===== config.mk =====
export PLATFORM = asap7
export DESIGN_NAME = dds_wave_core
export DESIGN_NICKNAME = d
export VERILOG_FILES = /design/src/rtl/dds_pkg.sv /design/src/rtl/dds_sine_lut.sv /design/src/rtl/dds_wave_core.sv
export SDC_FILE = /design/constraint.sdc
export NUM_CORES = 1
export LEC_CHECK = 0
export BUFFER_PORTS_ARGS = -buffer_cell BUFx2_ASAP7_75t_R
export CAP_MARGIN = 0
export CORE_MARGIN = 2
export CORE_UTILIZATION = 45
export CORNER = BC
export DETAILED_ROUTE_END_ITERATION = 6
export GPL_ROUTABILITY_DRIVEN = 0
export PLACE_DENSITY = 0.66
export SLEW_MARGIN = 10
export SYNTH_ARGS = -nofsm -noshare
export SYNTH_HDL_FRONTEND = slang
export SYNTH_SLANG_ARGS = --single-unit

===== constraint.sdc =====
# times in ps, capacitances in fF
create_clock -name Fg_CLK -period 530 [get_ports Fg_CLK]
set_input_delay 26.5 -clock Fg_CLK [delete_from_list [all_inputs] [get_ports Fg_CLK]]
set_output_delay 26.5 -clock Fg_CLK [all_outputs]
set_load 1 [all_outputs]

===== src/rtl/dds_pkg.sv =====
// Shared constants and helpers for the DDS waveform core: wave codes,
// default widths, DAC midscale/peak values and the sine table generator.
package dds_pkg;

   localparam int PHASE_W_DEF = 32;
   localparam int LUT_AW_DEF  = 8;
   localparam int DAC_W_DEF   = 12;

   localparam logic [1:0] WAVE_SINE   = 2'd0;
   localparam logic [1:0] WAVE_SQUARE = 2'd1;
   localparam logic [1:0] WAVE_TRI    = 2'd2;
   localparam logic [1:0] WAVE_SAW    = 2'd3;

   // Offset-binary midscale (zero level) for a DAC of the given width.
   function automatic int mid_val(input int dac_w);
      return 1 << (dac_w - 1);
   endfunction

   // Largest positive signed sample for a DAC of the given width.
   function automatic int max_val(input int dac_w);
      return (1 << (dac_w - 1)) - 1;
   endfunction

   // Quarter-wave sine entry k, sampled at the centre of its bin so that the
   // mirrored quadrants line up exactly. Taylor series keeps this usable as a
   // constant function at elaboration time.
   function automatic int sine_entry(input int k, input int lut_aw, input int dac_w);
      real x;
      real term;
      real sum;
      x    = 1.5707963267948966 * (real'(k) + 0.5) / real'(1 << lut_aw);
      term = x;
      sum  = x;
      for (int n = 1; n < 10; n++) begin
         term = -term * x * x / real'((2 * n) * (2 * n + 1));
         sum  = sum + term;
      end
      return $rtoi(real'(max_val(dac_w)) * sum + 0.5);
   endfunction

endpackage


===== src/rtl/dds_sine_lut.sv =====
// Quarter-wave sine ROM with one cycle of read latency. Entries hold the
// unsigned magnitude; quadrant folding and sign are handled by the caller.
module dds_sine_lut
   import dds_pkg::*;
#(
   parameter int LUT_AW = LUT_AW_DEF,
   parameter int DAC_W  = DAC_W_DEF
) (
   input  logic              clk,
   input  logic              rst_n,
   input  logic [LUT_AW-1:0] addr,
   output logic [DAC_W-2:0]  data
);

   logic [DAC_W-2:0] rom [0:(1 << LUT_AW) - 1];

   generate
      for (genvar gi = 0; gi < (1 << LUT_AW); gi++) begin : g_rom
         localparam int ENTRY = sine_entry(gi, LUT_AW, DAC_W);
         assign rom[gi] = ENTRY[DAC_W-2:0];
      end
   endgenerate

   // Registered ROM read; cleared with the rest of the sample pipeline.
   always_ff @(posedge clk) begin
      if (!rst_n) begin
         data <= '0;
      end else begin
         data <= rom[addr];
      end
   end

endmodule


===== src/rtl/dds_wave_core.sv =====
// DDS waveform core: phase accumulator, phase-synchronous wave/amplitude
// shadow registers and a 4-stage sample pipeline producing offset-binary
// DAC words.
module dds_wave_core
   import dds_pkg::*;
#(
   parameter int PHASE_W = PHASE_W_DEF,
   parameter int LUT_AW  = LUT_AW_DEF,
   parameter int DAC_W   = DAC_W_DEF
) (
   input  logic               Fg_CLK,
   input  logic               Fg_RESETn,
   input  logic               Enable,
   input  logic [PHASE_W-1:0] Ftw_In,
   input  logic               Ftw_Load,
   input  logic [1:0]         Wave_Sel,
   input  logic [7:0]         Amp,
   output logic [DAC_W-1:0]   Dac_Data,
   output logic               Dac_Valid,
   output logic               Phase_Sync
);

   localparam logic [DAC_W-1:0]        MID   = DAC_W'(mid_val(DAC_W));
   localparam logic signed [DAC_W-1:0] M_POS = DAC_W'(max_val(DAC_W));

   // accumulator stage
   logic [PHASE_W-1:0] acc_reg;
   logic [PHASE_W-1:0] ftw_reg;
   logic               acc_valid_reg;
   logic               phase_sync_reg;
   logic [1:0]         wave_act_reg;
   logic [7:0]         amp_act_reg;
   logic [PHASE_W:0]   acc_sum_next;
   logic               wrap_next;

   // S1
   logic [DAC_W-1:0]   t1_reg;
   logic [LUT_AW-1:0]  addr1_reg;
   logic [1:0]         wave1_reg;
   logic [7:0]         amp1_reg;
   logic               v1_reg;
   logic [LUT_AW-1:0]  lut_addr_next;

   // S2
   logic [DAC_W-1:0]   t2_reg;
   logic [1:0]         wave2_reg;
   logic [7:0]         amp2_reg;
   logic               v2_reg;
   logic [DAC_W-2:0]   lut_data;

   // S3
   logic signed [DAC_W-1:0]   mag_ext;
   logic [DAC_W-1:0]          tri_next;
   logic signed [DAC_W-1:0]   sample_next;
   logic signed [DAC_W+7:0]   prod_next;
   logic signed [DAC_W+7:0]   prod3_reg;
   logic                      v3_reg;

   // S4
   logic [DAC_W-1:0]   dac_data_reg;
   logic               dac_valid_reg;

   assign acc_sum_next = {1'b0, acc_reg} + {1'b0, ftw_reg};
   assign wrap_next    = Enable & acc_sum_next[PHASE_W];

   // Phase accumulation, FTW capture and phase-aligned shadow loading.
   always_ff @(posedge Fg_CLK) begin
      if (!Fg_RESETn) begin
         acc_reg        <= '0;
         ftw_reg        <= '0;
         acc_valid_reg  <= 1'b0;
         phase_sync_reg <= 1'b0;
         wave_act_reg   <= WAVE_SINE;
         amp_act_reg    <= '0;
      end else begin
         if (Ftw_Load) begin
            ftw_reg <= Ftw_In;
         end
         if (Enable) begin
            acc_reg <= acc_sum_next[PHASE_W-1:0];
         end
         acc_valid_reg  <= Enable;
         phase_sync_reg <= wrap_next;
         if (wrap_next || !Enable) begin
            wave_act_reg <= Wave_Sel;
            amp_act_reg  <= Amp;
         end
      end
   end

   // Quadrants 1 and 3 walk the quarter-wave table backwards.
   assign lut_addr_next = acc_reg[PHASE_W-2] ? ~acc_reg[PHASE_W-3 -: LUT_AW]
                                             :  acc_reg[PHASE_W-3 -: LUT_AW];

   // S1: capture phase slice, table address and the active wave settings.
   always_ff @(posedge Fg_CLK) begin
      if (!Fg_RESETn) begin
         t1_reg    <= '0;
         addr1_reg <= '0;
         wave1_reg <= WAVE_SINE;
         amp1_reg  <= '0;
         v1_reg    <= 1'b0;
      end else begin
         t1_reg    <= acc_reg[PHASE_W-1 -: DAC_W];
         addr1_reg <= lut_addr_next;
         wave1_reg <= wave_act_reg;
         amp1_reg  <= amp_act_reg;
         v1_reg    <= acc_valid_reg;
      end
   end

   dds_sine_lut #(
      .LUT_AW (LUT_AW),
      .DAC_W  (DAC_W)
   ) u_sine_lut (
      .clk   (Fg_CLK),
      .rst_n (Fg_RESETn),
      .addr  (addr1_reg),
      .data  (lut_data)
   );

   // S2: delay side data alongside the table read.
   always_ff @(posedge Fg_CLK) begin
      if (!Fg_RESETn) begin
         t2_reg    <= '0;
         wave2_reg <= WAVE_SINE;
         amp2_reg  <= '0;
         v2_reg    <= 1'b0;
      end else begin
         t2_reg    <= t1_reg;
         wave2_reg <= wave1_reg;
         amp2_reg  <= amp1_reg;
         v2_reg    <= v1_reg;
      end
   end

   assign mag_ext = $signed({1'b0, lut_data});

   // Signed sample selection; the phase MSB is also the sine half-cycle sign.
   always_comb begin
      tri_next    = {(t2_reg[DAC_W-1] ? ~t2_reg[DAC_W-2:0] : t2_reg[DAC_W-2:0]), 1'b0};
      sample_next = '0;
      case (wave2_reg)
         WAVE_SINE:   sample_next = t2_reg[DAC_W-1] ? -mag_ext : mag_ext;
         WAVE_SQUARE: sample_next = t2_reg[DAC_W-1] ? -M_POS : M_POS;
         WAVE_TRI:    sample_next = $signed(tri_next - MID);
         default:     sample_next = $signed({~t2_reg[DAC_W-1], t2_reg[DAC_W-2:0]});
      endcase
   end

   // |sample * amp| stays below 2^(DAC_W+7), so DAC_W+8 signed bits suffice.
   assign prod_next = $signed({{8{sample_next[DAC_W-1]}}, sample_next})
                    * $signed({{DAC_W{1'b0}}, amp2_reg});

   // S3: register the scaled product.
   always_ff @(posedge Fg_CLK) begin
      if (!Fg_RESETn) begin
         prod3_reg <= '0;
         v3_reg    <= 1'b0;
      end else begin
         prod3_reg <= prod_next;
         v3_reg    <= v2_reg;
      end
   end

   // S4: floor-divide by 256 and shift to offset binary; idle at midscale.
   always_ff @(posedge Fg_CLK) begin
      if (!Fg_RESETn) begin
         dac_data_reg  <= MID;
         dac_valid_reg <= 1'b0;
      end else begin
         dac_data_reg  <= v3_reg ? DAC_W'(prod3_reg >>> 8) + MID : MID;
         dac_valid_reg <= v3_reg;
      end
   end

   assign Dac_Data   = dac_data_reg;
   assign Dac_Valid  = dac_valid_reg;
   assign Phase_Sync = phase_sync_reg;

endmodule


==> results of run 1 <==
cells by family after synthesis:
| group | Yosys count | synth area share [%] |
|---|---|---|
| simple gates | 532 | 23.1 |
| compound gates | 444 | 24.5 |
| buf+inv | 302 | 8.54 |
| flops | 167 | 23.8 |
| xor+xnor | 124 | 9.75 |
| fa+ha+maj | 122 | 10.3 |
routing by layer:
layer / vias up / share of wire, % / global-route usage (%)
M1: 5881 / - / -
M7: - / 0 / 0
M2: 8256 / 36 / 16.1
M6: 0 / 0 / 0
M4: 67 / 7.8 / 1.70
M5: 0 / 1.9 / 1.50
M3: 787 / 54 / 17.4
worst min-delay path, stage by stage:
cell	delay, ps
BUFx2	10
BUFx2	12
BUFx2	12
OA211x2	21
worst max-delay path by stage:
stage	slack, ps	cells after the start	to
global placement	-29	21	prod3_reg[19]
floorplan	-42	22	prod3_reg[19]
finish	-19	21	prod3_reg[16]
CTS	-20	22	prod3_reg[19]
detailed placement	-34	21	prod3_reg[16]
global route	-40	22	prod3_reg[19]
timing repair:
action | in CTS | in global routing
pin swaps | 12 | 23
resized for setup | 5 | 5
hold endpoints to repair | 42 | 9
setup buffers | 4 | 12
hold buffers | 85 | 9
setup endpoints to repair | 18 | 23
where the power goes:
part	total (mW)	internal [mW]	leakage (nW)	switching, mW
Clock	0.439	0.238	4.85	0.201
Combinational	0.605	0.322	133	0.283
Sequential	0.567	0.522	27.2	0.0447
Total	1.61	1.08	165	0.528
placed cells by master, fill, tap and decap left out, drive strengths merged, types with 6 or more instances in the layout:
| cell type | n |
|---|---|
| BUF | 306 |
| INV | 177 |
| DFFHQN | 167 |
| NOR2 | 158 |
| AO21 | 135 |
| NAND2 | 100 |
| AND2 | 87 |
| OA211 | 82 |
| OA21 | 70 |
| FA | 68 |
| XNOR2 | 66 |
| AND3 | 61 |
| XOR2 | 58 |
| OR2 | 56 |
| MAJ | 54 |
| OR3 | 42 |
| AO221 | 29 |
| AOI21 | 25 |
| OAI21 | 24 |
| AO22 | 20 |
| AO32 | 14 |
| AND4 | 14 |
| AOI22 | 12 |
| OA22 | 10 |
| OR4 | 8 |
| AOI211 | 6 |
area by class of cell:
class / count / area, µm² / area share, %
Timing Repair Buffer: 282 / 23.0 / 10.1
Sequential cell: 167 / 48.7 / 21.4
Multi-Input combinational cell: 1222 / 139 / 60.9
Tap cell: 156 / 4.55 / 2.00
Clock inverter: 8 / 0.948 / 0.416
Inverter: 169 / 7.51 / 3.30
Clock buffer: 24 / 4.37 / 1.92
per-stage QoR:
stage / area, µm² / hold slack [ps] / setup WS, ps
CTS: 226 / 0.0311 / -20.1
global placement: 214 / 32.9 / -29.2
finish: 228 / 4.51 / -18.9
detailed placement: 214 / 33.0 / -34.5
global route: 228 / 0.0921 / -40.3
floorplan: 205 / 32.6 / -42.2
cells in the mapped netlist (all sizes together), types with 29 or more instances:
cell,n
AND2,87
AND3,61
AO21,135
AO221,29
BUF,133
DFFHQN,167
FA,68
INV,169
MAJ,54
NAND2,100
NOR2,158
OA21,70
OA211,82
OR2,56
OR3,42
XNOR2,66
XOR2,58
==> impl_metrics.ini, run 1 <==
[run_status]
outcome = finished, violations left
violations = negative setup slack

[finish]
diodes = 0
filler_cell_count = 2218
syn_to_final_growth_pct = 11.4
utilization_pct = 51.0
drive_above_1_share_pct = 44.0
finalNetCount = 1973
stdcell_count = 2028

[synth]
synth_cell_type_count = 43
yosys.area.top_type = DFFHQNx1
syn-instance-count = 1691
synthArstFlopShare_pct = 0
synthesis.nets = 1805
yosysSeqAreaShare_pct = 23.8
synth.top_cell.area_share_pct = 23.8
yosys_warnings = 1
syn_area_per_cell_um2 = 0.121
ys_top_cells_by_area = DFFHQNx1, FAx1, NOR2x1, AO21x1, XNOR2x2
ys_ff_latch = 167
syn_area_um2 = 204
synthFlopType = DFFHQNx1

[routing]
wl_um = 4080
vias = 15000
wl_m4_um = 317
route.detailed.drc = 0
routedWlPerCell_um = 2.01
initialDrtViolationCount = 409
drt_pre_antenna_iters = 4
ant_nets = 0
m2Wirelength_um = 1470
dr_wl_m3_um = 2220
via_per_inst = 7.39

[critical_path]
reg2reg_from = u_sine_lut.data[2]
worstSetupPathType = flop to flop
setup.worst_path.start = u_sine_lut.data[2]
crit_family = adder cells
r2r_slack_ps = -19
critPathArrivalTime_ps = 604
path_buf_inv = 4
worst_path_most_repeated_cell = FAx1
crit_slowest_cell = FAx1
worst_ep_required_time_ps = 585
end_kind = flop
worstPathMaxFanout = 5
path_cells = AND4x2, AND4x1, OR2x2, XNOR2x2, OA211x2, NOR2x1, FAx1, INVx1, FAx1, INVx1, FAx1, INVx1, FAx1, BUFx3, AO21x1, AO211x2, OA211x2, OR3x1, NAND2x1, XOR2x2, AND2x2
rr_worst_depth = 21
cp_slowest_stage_delay_ps = 47
start_kind = flop
timing.rr.end = prod3_reg[16]

[grt]
grt_max_degree = 66
grt_pass1_vias = 14100
overflow = 0
grt_pass1_wl_um = 6670
globalRouteTotalUtil_pct = 7.65

[die]
core_um2 = 447
die_area_um2 = 641
ios = 60
die_y_um = 25.3
die_w_um = 25.3
initial_core_util_pct = 45.7
rows = 78

[power]
p_per_area_nw_per_um2 = 7070
total_power_mw = 1.61
p_leak_nw = 165
ir_drop_uv = 4530

[clock_tree]
tritoncts = built
clock-sinks = 167
clockRootBuffer = BUFx4
numCtsBuffers = 17
clockBufferDepth = 2
worstSkewPairLatency_ps = 66
cts.clk_slew.worst_paths_ps = 15
htreeDepth = 4

[sta]
final.setup_skew_ps = 6.41
relSlewSlack_pct = 22.5
worst_pin_slew_ps = 248
worst_slack_ps = -18.9
fin_crit_ps = 549
hold_violations = 0
post-route-period-util_pct = 104
fmax_mhz = 1820
rsz0062_at_grt = true
tns_ps = -62.4
maxSlewViolCount = 0
finalSetupViolCount = 5

[placement]
portBuffers = 59
place_inst = 1886
hpwl_um = 2930

[min_path]
hold_class = input port to flop
whs_path_depth = 4
hold_start = Ftw_In[7]
min_to = ftw_reg[7]

[run]
drv_cap = 0
Power figures use the tool's default switching activity.
==> run 2, diff against run 1 <==
--- a/config.mk
+++ b/config.mk
@@ -8,12 +8,13 @@
 export BUFFER_PORTS_ARGS = -buffer_cell BUFx2_ASAP7_75t_R
 export CAP_MARGIN = 0
 export CORE_MARGIN = 2
-export CORE_UTILIZATION = 45
+export CORE_UTILIZATION = 57
 export CORNER = BC
 export DETAILED_ROUTE_END_ITERATION = 6
 export GPL_ROUTABILITY_DRIVEN = 0
-export PLACE_DENSITY = 0.66
+export PLACE_DENSITY = 0.79
 export SLEW_MARGIN = 10
 export SYNTH_ARGS = -nofsm -noshare
 export SYNTH_HDL_FRONTEND = slang
 export SYNTH_SLANG_ARGS = --single-unit
+export TNS_END_PERCENT = 10
==> run 2 against run 1 <==
  * The flow still finishes with violations (negative setup slack)
  * Maximum frequency is 0.42% lower
  * Clock-buffer cell count is 4 lower
  * Wire length grew 0.29%
  * Clock power barely moved
  * Core utilization rose by 13 points
  * Critical path type unchanged
  * Largest cell class unchanged
==> impl_metrics.ini, run 2 (synthesis results as in run 1) <==
[run_status]
outcome = finished, violations left
violations = negative setup slack

[min_path]
hold_class = input port to flop
min_to = ftw_reg[0]
whs_path_depth = 4
hold_start = Ftw_In[0]

[sta]
finalSetupViolCount = 19
fin_crit_ps = 551
rsz0062_at_grt = true
post-route-period-util_pct = 104
hold_violations = 0
relSlewSlack_pct = 15.1
fmax_mhz = 1810
worst_slack_ps = -21.2
worst_pin_slew_ps = 272
maxSlewViolCount = 0
final.setup_skew_ps = 5.94

[finish]
diodes = 0
multi_input_area_um2 = 138
finalNetCount = 1956
syn_to_final_growth_pct = 10.7
final_common_cell = DFFHQNx1
final_cell_mix = DFFHQNx1, INVx1, NOR2x1
filler_cell_count = 1649
utilization_pct = 64.4
area.sequential_um2 = 48.7
drive_above_1_share_pct = 43.1

[die]
die_area_um2 = 526
die_w_um = 22.9
ios = 60
rows = 69
core_um2 = 351
die_y_um = 22.9
initial_core_util_pct = 58.2

[routing]
ant_nets = 0
via_per_inst = 7.62
drt_pre_antenna_iters = 6
top_layer = M5
vias = 15200
routedWlPerCell_um = 2.06
initialDrtViolationCount = 441
m2Wirelength_um = 1340
wl_m4_um = 412
route.detailed.drc = 0
wl_um = 4100
dr_wl_m3_um = 2260

[critical_path]
worst_ep_required_time_ps = 586
reg2reg_from = ftw_reg[0]
rr_worst_depth = 26
worstSetupPathType = flop to flop
worstPathMaxFanout = 2
start_kind = flop
r2r_slack_ps = -21
crit_cells = 26
end_kind = flop
path_buf_inv = 3
worst_path_most_repeated_cell = MAJx2
critPathArrivalTime_ps = 608
cp_slowest_stage_delay_ps = 42
crit_slowest_cell = DFFHQNx1
timing.rr.end = acc_reg[31]
crit_family = adder cells

[power]
total_power_mw = 1.61
ir_drop_uv = 3420
p_leak_nw = 163
p_per_area_nw_per_um2 = 7120

[placement]
portBuffers = 59
hpwl_um = 2890
dp_slack_ps = -34.2

[clock_tree]
htreeDepth = 4
clock-sinks = 167
worstSkewPairLatency_ps = 66
clockRootBuffer = BUFx4
numCtsBuffers = 17
tritoncts = built
cts.clk_slew.worst_paths_ps = 16
clockBufferDepth = 2

[run]
drv_cap = 0

[grt]
grt_pass1_wl_um = 6710
grt_pass1_vias = 14300
grt_max_degree = 65
globalRouteTotalUtil_pct = 9.32
overflow = 0
[run 2: worst max path at each step]
stage,to,startpoint
after detailed placement,prod3_reg[19],u_sine_lut.data[3]
final,acc_reg[31],ftw_reg[0]
after floorplan,prod3_reg[19],u_sine_lut.data[0]
after CTS,prod3_reg[16],u_sine_lut.data[3]
after global routing,prod3_reg[16],u_sine_lut.data[1]
after global placement,prod3_reg[19],u_sine_lut.data[0]
[run 2: power breakdown]
group | internal (mW) | total [mW] | leakage [nW] | switching [mW]
Clock | 0.227 | 0.439 | 4.80 | 0.211
Sequential | 0.522 | 0.571 | 27.2 | 0.0496
Combinational | 0.323 | 0.601 | 131 | 0.279
[run 2: worst min-delay path: stages]
cell and delay, ps:
BUFx2 10, BUFx2 12, BUFx2 12, OA211x2 21
[run 2: per-layer routing]
layer  global-route usage (%)  up-vias
M6                          0        0
M7                          0        -
M5                       1.73        0
M1                          -     5846
M4                       2.26       77
M2                       19.4     8239
M3                       21.2     1022
[run 2: through the flow]
step / hold WS, ps / setup TNS, ps / std cells / cell area, µm²
4_1_cts: 0.123 / -81.0 / 1989 / 226
6_report: 3.84 / -147 / 1993 / 226
3_3_place_gp: 33.0 / -105 / 1863 / 213
3_5_place_dp: 33.0 / -172 / 1863 / 213
5_1_grt: 0.0273 / -470 / 1993 / 226
2_1_floorplan: 32.6 / -214 / 1691 / 205
[run 2: area by class of cell]
type,instances,share of cell area (%)
multi-input combinational,1222,61.2
clock buffer,20,1.75
clock inverter,12,0.928
sequential,167,21.5
timing repair buffer,265,9.51
inverter,169,3.31
tap,138,1.78
[run 2: what timing repair did]
item / in CTS / in global routing
endpoints found under the setup margin: 9 / 23
hold buffers: 90 / 1
pin swaps: 8 / 6
setup buffers: 4 / 3
endpoints found under the hold margin: 42 / 1
gates resized for setup: 3 / 1
